--- config.mk ---
export PLATFORM = ihp-sg13g2
export DESIGN_NAME = approx_err_sweeper
export DESIGN_NICKNAME = d
export VERILOG_FILES = /design/src/rtl/approx_sweep_pkg.sv /design/src/rtl/approx_abs_diff.sv /design/src/rtl/approx_err_sweeper.sv
export SDC_FILE = /design/constraint.sdc
export NUM_CORES = 1
export LEC_CHECK = 0
export ABC_AREA = 0
export BUFFER_PORTS_ARGS = -buffer_cell sg13g2_buf_2
export CORE_ASPECT_RATIO = 1.2
export CORE_MARGIN = 18
export CORE_UTILIZATION = 50
export DETAILED_ROUTE_END_ITERATION = 8
export GPL_ROUTABILITY_DRIVEN = 0
export PLACE_DENSITY = 0.77
export SETUP_SLACK_MARGIN = 0.4
export SLEW_MARGIN = 20
export SYNTH_ARGS = -nofsm -noshare
export SYNTH_HDL_FRONTEND = slang
export SYNTH_HIERARCHICAL = 1
export SYNTH_SLANG_ARGS = --single-unit
--- constraint.sdc ---
create_clock -name clk -period 1.5 [get_ports clk]
set_input_delay 0.15 -clock clk [delete_from_list [all_inputs] [get_ports clk]]
set_output_delay 0.15 -clock clk [all_outputs]
set_load 0.05 [all_outputs]
--- src/rtl/approx_sweep_pkg.sv ---
// approx_sweep_pkg: sweep FSM state encoding and default circuit width / error threshold
package approx_sweep_pkg;
  typedef enum logic [1:0] {IDLE, SWEEP, DRAIN, DONE} state_t;
  localparam int DEF_N_IN  = 4;
  localparam int DEF_N_OUT = 3;
  localparam int DEF_ET    = 4;
endpackage

--- src/rtl/approx_abs_diff.sv ---
// approx_abs_diff: d = |a - b| for unsigned a, b (computed in N_OUT+1 bits, truncated to N_OUT)
module approx_abs_diff #(
  parameter int N_OUT = 3
) (
  input  logic [N_OUT-1:0] a,
  input  logic [N_OUT-1:0] b,
  output logic [N_OUT-1:0] d
);
  logic [N_OUT:0] diff;
  assign diff = {1'b0, a} - {1'b0, b};
  assign d = diff[N_OUT] ? N_OUT'(-diff) : diff[N_OUT-1:0];
endmodule

--- src/rtl/approx_err_sweeper.sv ---
// approx_err_sweeper: sweeps vec over all inputs, accumulates |approx-exact| stats (max, sum, violations, first failing vec) and reports pass/done
module approx_err_sweeper
  import approx_sweep_pkg::*;
#(
  parameter int N_IN  = DEF_N_IN,
  parameter int N_OUT = DEF_N_OUT,
  parameter int ET    = DEF_ET
) (
  input  logic                  clk,
  input  logic                  rst,
  input  logic                  start,
  input  logic                  abort,
  output logic [N_IN-1:0]       vec,
  input  logic [N_OUT-1:0]      approx_out,
  input  logic [N_OUT-1:0]      exact_out,
  output logic                  busy,
  output logic                  done,
  output logic                  pass,
  output logic [N_OUT-1:0]      max_err,
  output logic [N_IN+N_OUT-1:0] err_sum,
  output logic [N_IN:0]         viol_cnt,
  output logic [N_IN-1:0]       fail_vec,
  output logic                  fail_valid
);
  state_t                state_q;
  logic [N_IN-1:0]       vec_q, p1_vec_q, fvec_q, fvec_d;
  logic [N_OUT-1:0]      p1_a_q, p1_e_q, max_q, max_d, d;
  logic [N_IN+N_OUT-1:0] sum_q, sum_d;
  logic [N_IN:0]         viol_q, viol_d;
  logic                  p1_v_q, busy_q, done_q, pass_q, fval_q, fval_d, acc_en, viol;
  approx_abs_diff #(.N_OUT(N_OUT)) u_diff (.a(p1_a_q), .b(p1_e_q), .d(d));
  assign acc_en = p1_v_q & ~abort;
  assign viol   = int'(d) > ET;
  always_comb begin
    max_d  = (acc_en && d > max_q) ? d : max_q;
    sum_d  = acc_en ? sum_q + (N_IN+N_OUT)'(d) : sum_q;
    viol_d = (acc_en && viol) ? viol_q + (N_IN+1)'(1) : viol_q;
    fvec_d = (acc_en && viol && !fval_q) ? p1_vec_q : fvec_q;
    fval_d = fval_q | (acc_en & viol);
  end
  always_ff @(posedge clk or posedge rst) begin
    if (rst) begin
      state_q  <= IDLE;
      vec_q    <= '0;
      p1_vec_q <= '0;
      p1_a_q   <= '0;
      p1_e_q   <= '0;
      p1_v_q   <= 1'b0;
      busy_q   <= 1'b0;
      done_q   <= 1'b0;
      pass_q   <= 1'b0;
      max_q    <= '0;
      sum_q    <= '0;
      viol_q   <= '0;
      fvec_q   <= '0;
      fval_q   <= 1'b0;
    end else begin
      p1_vec_q <= vec_q;
      p1_a_q   <= approx_out;
      p1_e_q   <= exact_out;
      p1_v_q   <= (state_q == SWEEP) && !abort;
      done_q   <= 1'b0;
      max_q    <= max_d;
      sum_q    <= sum_d;
      viol_q   <= viol_d;
      fvec_q   <= fvec_d;
      fval_q   <= fval_d;
      if (state_q == IDLE) begin
        if (start && !abort) begin
          state_q <= SWEEP;
          vec_q   <= '0;
          busy_q  <= 1'b1;
          pass_q  <= 1'b0;
          max_q   <= '0;
          sum_q   <= '0;
          viol_q  <= '0;
          fvec_q  <= '0;
          fval_q  <= 1'b0;
        end
      end else if (abort) begin
        state_q <= IDLE;
        vec_q   <= '0;
        busy_q  <= 1'b0;
        pass_q  <= 1'b0;
        fval_q  <= 1'b0;
      end else begin
        case (state_q)
          SWEEP: begin
            vec_q <= vec_q + N_IN'(1);
            if (vec_q == '1) state_q <= DRAIN;
          end
          DRAIN: begin
            state_q <= DONE;
            busy_q  <= 1'b0;
            done_q  <= 1'b1;
            pass_q  <= int'(max_d) <= ET;
          end
          default: state_q <= IDLE;
        endcase
      end
    end
  end
  assign vec        = vec_q;
  assign busy       = busy_q;
  assign done       = done_q;
  assign pass       = pass_q;
  assign max_err    = max_q;
  assign err_sum    = sum_q;
  assign viol_cnt   = viol_q;
  assign fail_vec   = fvec_q;
  assign fail_valid = fval_q;
endmodule

==> results of run 1 <==
## metrics by stage
stage          total power, mW  hold WS, ns
3_5_place_dp              1.82        0.236
3_3_place_gp              1.81        0.237
6_report                  2.35        0.109
2_1_floorplan             1.74        0.182
4_1_cts                   2.34      0.00881
5_1_grt                   2.43        0.105
## per-layer routing
layer / vias to the layer above / track usage [%] / routed length [um]
Metal3: 20 / 8.84 / 2390
Metal2: 721 / 16.7 / 3520
Metal1: 852 / - / -
Metal4: 0 / 0 / 136
Metal5: - / 0 / 0
## layout make-up
class | instances | area (sq um) | area share, %
flip-flops and latches | 40 | 1970 | 44.9
multi-input cells | 142 | 1480 | 33.7
repair buffers | 75 | 724 | 16.5
clock buffers | 16 | 181 | 4.14
inverters | 6 | 32.7 | 0.745
## state kept, by name (all words and copies together) (netlist names)
signal,count
max_err,3
fail_valid,1
busy,1
vec,4
p1_a_q,3
err_sum,7
fail_vec,4
p1_v_q,1
pass,1
p1_vec_q,4
done,1
state_q,2
viol_cnt,5
p1_e_q,3
## power groups by stage
stage / clock [mW] / combinational [mW] / sequential, mW
finish: 0.511 / 0.289 / 1.55
global placement: 0 / 0.251 / 1.56
floorplan: 0 / 0.118 / 1.62
detailed placement: 0 / 0.253 / 1.56
global route: 0.569 / 0.313 / 1.55
CTS: 0.525 / 0.273 / 1.54
## logic make-up after synthesis
group	count (synthesis)	share of synthesized area, %
DFF	40	57.1
buffers and inverters	10	1.80
xor gates and xnor gates	13	5.49
muxes	4	2.11
and+or+nand+nor	88	22.7
AOI/OAI and AO/OA	37	10.8
## critical path, stage by stage, from the launching register on
cell and delay, ns:
dfrbpq_2 0.19, nor2b_2 0.14, a22oi_1 0.10, and2_1 0.09
o21ai_1 0.09, buf_2 0.12, nor2_2 0.05, nor2_2 0.10
buf_2 0.11, nand2_1 0.08, xor2_1 0.12, nor2_1 0.05
## Yosys cell counts
master / count / area [sq um]
a21o_1: 4 / 50.8
a21oi_1: 10 / 90.7
a221oi_1: 2 / 29.0
a22oi_1: 6 / 65.1
and2_1: 4 / 36.3
and3_1: 1 / 12.7
and3_2: 1 / 12.7
buf_1: 4 / 29.0
dfrbpq_1: 40 / 1960
inv_1: 6 / 32.7
mux2_1: 4 / 72.6
nand2_1: 17 / 123
nand2b_1: 12 / 109
nand3_1: 2 / 18.1
nand3b_1: 4 / 50.8
nand4_1: 2 / 21.8
nor2_1: 21 / 152
nor2_2: 2 / 21.8
nor2b_1: 9 / 81.6
nor2b_2: 3 / 38.1
nor3_1: 5 / 45.4
nor3_2: 1 / 16.3
nor4_1: 1 / 10.9
o21ai_1: 15 / 136
or2_1: 2 / 18.1
or2_2: 1 / 10.9
xnor2_1: 7 / 102
xor2_1: 6 / 87.1
## layout by cell type, fill, tap and decap left out, types with 4 or more instances in the layout
| master | netlist | final |
|---|---|---|
| nor2_1 | 21 | 18 |
| and2_1 | 4 | 4 |
| a21o_1 | 4 | 4 |
| nor2b_1 | 9 | 5 |
| dfrbpq_2 | 0 | 6 |
| dlygate4sd3_1 | 0 | 6 |
| xor2_1 | 6 | 6 |
| dfrbpq_1 | 40 | 34 |
| buf_2 | 0 | 43 |
| nor2_2 | 2 | 5 |
| nand2b_1 | 12 | 12 |
| a21oi_1 | 10 | 9 |
| a22oi_1 | 6 | 6 |
| buf_4 | 0 | 11 |
| xnor2_1 | 7 | 7 |
| o21ai_1 | 15 | 15 |
| inv_1 | 6 | 6 |
| nor3_2 | 1 | 4 |
| nor2b_2 | 3 | 7 |
| nand2_1 | 17 | 17 |
| mux2_1 | 4 | 4 |
| nand3b_1 | 4 | 4 |
| buf_1 | 4 | 29 |
## timing repair
| item | 4_1_cts | 5_1_grt |
|---|---|---|
| hold buffers | 0 | 6 |
| endpoints found under the hold margin | 0 | 6 |
| setup endpoints to repair | 19 | 20 |
| pin swaps | 18 | 11 |
| setup buffers | 13 | 5 |
| gates resized for setup | 10 | 7 |
## final timing paths
path / startpoint / to / slack (ns) / cells past startpoint
max: p1_e_q[1]$_DFF_PP0_ / viol_cnt[1]$_DFF_PP0_ / 0.13 / 11
min: abort / state_q[1]$_DFFE_PP0P_ / 0.11 / 2
max reg2reg: p1_e_q[1]$_DFF_PP0_ / viol_cnt[1]$_DFF_PP0_ / 0.13 / 11
min reg2reg: vec[1]$_DFFE_PP0P_ / p1_vec_q[1]$_DFF_PP0_ / 0.25 / 0
max in group asynchronous: rst / fail_vec[1]$_DFF_PP0_ / 0.87 / 4
min in group asynchronous: rst / max_err[0]$_DFF_PP0_ / 0.24 / 2
==> results.toml, run 1 <==
[run_status]
status = "finished clean"

[global_route]
grt_pass1_wl_um = 9600
track_usage_pct = 6.13
grt_max_degree = 9
grt_pass1_vias = 1618
antenna_found_initial = 0
gr-total-overflow = 0

[routing]
first_pass_iters = 4
post_drt_wl_per_cell_um = 21.6
drc = 0
drt-initial-drc-count = 90
vias = 1593
antenna_left = 0
wl_um = 6040
viasPerCell = 5.71

[timing]
rsz0062_at_grt = "yes"
final_hold_viol_count = 0
drv_fanout = 0
finalMaxSlewViolations = 0
fin_ws_ns = 0.134
fin_skew_ns = 0.00649
setup_viol = 0
worst_pin_slew_ns = 0.229
period_share_pct = 91.0
timing.fmax_mhz = 732
finalCriticalPeriod_ns = 1.37
relSlewSlack_pct = 90.9
finalSetupTns_ns = 0

[clock_tree]
path_clk_slew_ns = 0.04
insertion_delay_ns = 0.22
cts_buffers = 9
cts-root-buf = "buf_4"
htreeDepth = 3
cts.sinks = 40
cts_tree = "done"
cts_buffer_depth = 2

[finish]
diodes = 0
final_area_sq_um = 4390
syn2layout_area_growth_pct = 27.7
nets = 284
final_cells = 279
drive_above_1_share_pct = 29.4
post-route-util_pct = 66.9
fillCellCount = 313

[worst_hold_path]
min_path_type = "input port to flop"

[floorplan]
fp.dieArea_sq_um = 14200
io_pins = 37
core_area_sq_um = 6550
num_tap_cells = 0
floorplan.die.height_um = 127
die_w_um = 112
rows = 23
start_util_pct = 52.4

[synthesis]
yosysSeqAreaShare_pct = 57.1
syn_avg_cell_area_sq_um = 17.9
syn_nets = 202
yosysWarnings = 4
syn_inst = 192
synth_area_sq_um = 3430
yosys_register_bits = 40
synth_cell_types = 28

[pwr]
clock_power_share_pct = 21.8
power-per-cell-area_nw_per_um2 = 535
power_frac_comb_pct = 12.3
p_sw_uw = 445
irDropWorstVdd_uv = 3670
p_leak_nw = 164
intPower_mw = 1.90
seq_power_share_pct = 65.9
sw_frac_of_total_pct = 19.0

[placed_design]
place_area_sq_um = 3870
dp.cells = 239
io_buffer_count = 36
pre_cts_ws_ns = 0.0457
dp_hpwl_um = 4350

[critical_path]
endpoint_kind = "flop"
crit_path_start_kind = "flop"
crit_fanout = 5
required_ns = 1.61
path_class = "flop to flop"
cp.arrival_ns = 1.47

[job]
drv_cap = 0
No activity file was read; power rests on OpenSTA's default activity.
==> run 2, diff against run 1 <==
REMOVE_ABC_BUFFERS = 1   (was unset)
==> run 2 against run 1 <==
Compared with the run above:
- first-iteration DRC count down 8.9%
- die area unchanged
- cell area is 0.99% lower
- global-route usage about the same
- via count down 2.3%
- sequential cell count stayed put
- clock power is 14% lower
- clock skew shrank 0.0013 ns
- largest cell class unchanged
- largest power group unchanged
==> results.toml, run 2 (same netlist as run 1, synthesis figures left out) <==
[global_route]
grt_pass1_wl_um = 9600
top_usage_layer = "Metal2"
grt_max_degree = 9
use_metal2_pct = 17.3
grt_util_metal4_pct = 0
gr-total-overflow = 0
antenna_found_initial = 0
grtUsagemetal3_pct = 8.43
grt_pass1_vias = 1577
track_usage_pct = 6.14

[routing]
drc = 0
wl_metal2_um = 3630
dr_wl_metal3_um = 2370
antenna_left = 0
vias = 1556
viasPerCell = 5.74
wl_um = 6070
post_drt_wl_per_cell_um = 22.4
first_pass_iters = 4
drt-initial-drc-count = 82
metal4_length_um = 72

[floorplan]
die_w_um = 112
start_util_pct = 52.4
fp.dieArea_sq_um = 14200
io_pins = 37
rows = 23
floorplan.die.height_um = 127
core_area_sq_um = 6550
num_tap_cells = 0

[clock_tree]
cts_tree = "done"
cts_buffer_depth = 2
htreeDepth = 3
path_clk_slew_ns = 0.04
insertion_delay_ns = 0.22
cts.sinks = 40
cts_buffers = 9
cts-root-buf = "buf_4"

[timing]
fin_skew_ns = 0.00517
period_share_pct = 91.1
final_hold_viol_count = 0
finalCriticalPeriod_ns = 1.37
finalSetupTns_ns = 0
rsz0062_at_grt = "yes"
relSlewSlack_pct = 90.9
worst_pin_slew_ns = 0.227
timing.fmax_mhz = 732
drv_fanout = 0
finalMaxSlewViolations = 0
setup_viol = 0

[job]
drv_cap = 0

[finish]
drive_above_1_share_pct = 32.8
largest_reg_flops = 7
fillCellCount = 329
final_cell_mix = "buf_2 (46), dfrbpq_1 (34), buf_1 (19)"
diodes = 0
final_common_cell = "buf_2"
nets = 283
syn2layout_area_growth_pct = 26.4
post-route-util_pct = 66.3

[critical_path]
worstPathCellList = "nor2b_2, a22oi_1, and2_1, o21ai_1, buf_2, buf_1, a221oi_1, buf_2, nor3_2, xnor2_1, nor2_1"
reg2reg_slack_ns = 0.13
cp.arrival_ns = 1.47
r2r-end = "err_sum[5]$_DFF_PP0_"
crit_slowest_cell = "dfrbpq_2"
crit_start = "p1_e_q[1]$_DFF_PP0_"
endpoint = "err_sum[5]$_DFF_PP0_"
r2r-start = "p1_e_q[1]$_DFF_PP0_"
max_stage_delay_ns = 0.19
crit_fanout = 5
ff2ff_path_depth = 11
required_ns = 1.61
path_class = "flop to flop"
crit_top_cell = "buf_2"
crit_path_start_kind = "flop"
endpoint_kind = "flop"

[worst_hold_path]
min_delay_path_depth = 3
min_path_type = "input port to flop"

[pwr]
irDropWorstVdd_uv = 4260
power-per-cell-area_nw_per_um2 = 525
p_leak_nw = 164

[placed_design]
dp_hpwl_um = 4370
io_buffer_count = 36

[run_status]
status = "finished clean"
==> run 2: report_power, final <==
| part | switching, mW | internal [mW] |
|---|---|---|
| combinational | 0.172 | 0.122 |
| sequential | 0.0377 | 1.51 |
| clock | 0.218 | 0.219 |
==> run 2: worst min-delay path by stage <==
| stage | from | end | slack (ns) |
|---|---|---|---|
| after CTS | exact_out[2] | p1_e_q[2]$_DFF_PP0_ | 0.009 |
| after global routing | start | state_q[0]$_DFFE_PP0P_ | 0.16 |
| after floorplan | approx_out[0] | p1_a_q[0]$_DFF_PP0_ | 0.18 |
| after detailed placement | vec[1]$_DFFE_PP0P_ | p1_vec_q[1]$_DFF_PP0_ | 0.21 |
| final | start | state_q[0]$_DFFE_PP0P_ | 0.17 |
| after global placement | vec[1]$_DFFE_PP0P_ | p1_vec_q[1]$_DFF_PP0_ | 0.20 |
==> run 2: layer usage <==
layer | share of wire (%) | up-vias
Metal1 | - | 840
Metal2 | 60 | 697
Metal3 | 39 | 19
Metal4 | 1.2 | 0
Metal5 | 0 | -
==> run 2: layout make-up <==
| type | instances | area [sq um] | share of cell area [%] |
|---|---|---|---|
| clock buffers | 9 | 131 | 3.01 |
| inverters | 6 | 32.7 | 0.752 |
| multi-input cells | 142 | 1490 | 34.4 |
| flip-flops and latches | 40 | 1970 | 45.4 |
| repair buffers | 74 | 715 | 16.5 |
==> run 2: stage by stage <==
step / power [mW] / setup slack, ns / instances / hold slack, ns / cell area, sq um
final: 2.28 / 0.134 / 271 / 0.172 / 4340
after CTS: 2.27 / 0.174 / 258 / 0.00901 / 4150
after global routing: 2.36 / 0.0255 / 271 / 0.158 / 4340
after global placement: 1.81 / 0.0847 / 241 / 0.196 / 3860
after detailed placement: 1.81 / 0.108 / 241 / 0.209 / 3860
after floorplan: 1.73 / 0.0913 / 188 / 0.182 / 3410
==> run 2: worst max-delay path, delay by kind of cell (launching register included) <==
kind | cells | cell delay [ns]
compound gates | 3 | 0.24
xor+xnor | 1 | 0.11
simple gates | 4 | 0.40
flops | 1 | 0.19
buf+inv | 3 | 0.32
==> run 2: what timing repair did <==
item / in CTS / in global routing
hold endpoints to repair: 0 / 6
hold buffers: 0 / 6
gates resized for setup: 22 / 9
endpoints found under the setup margin: 19 / 20
setup buffers: 8 / 7
pin swaps: 25 / 13
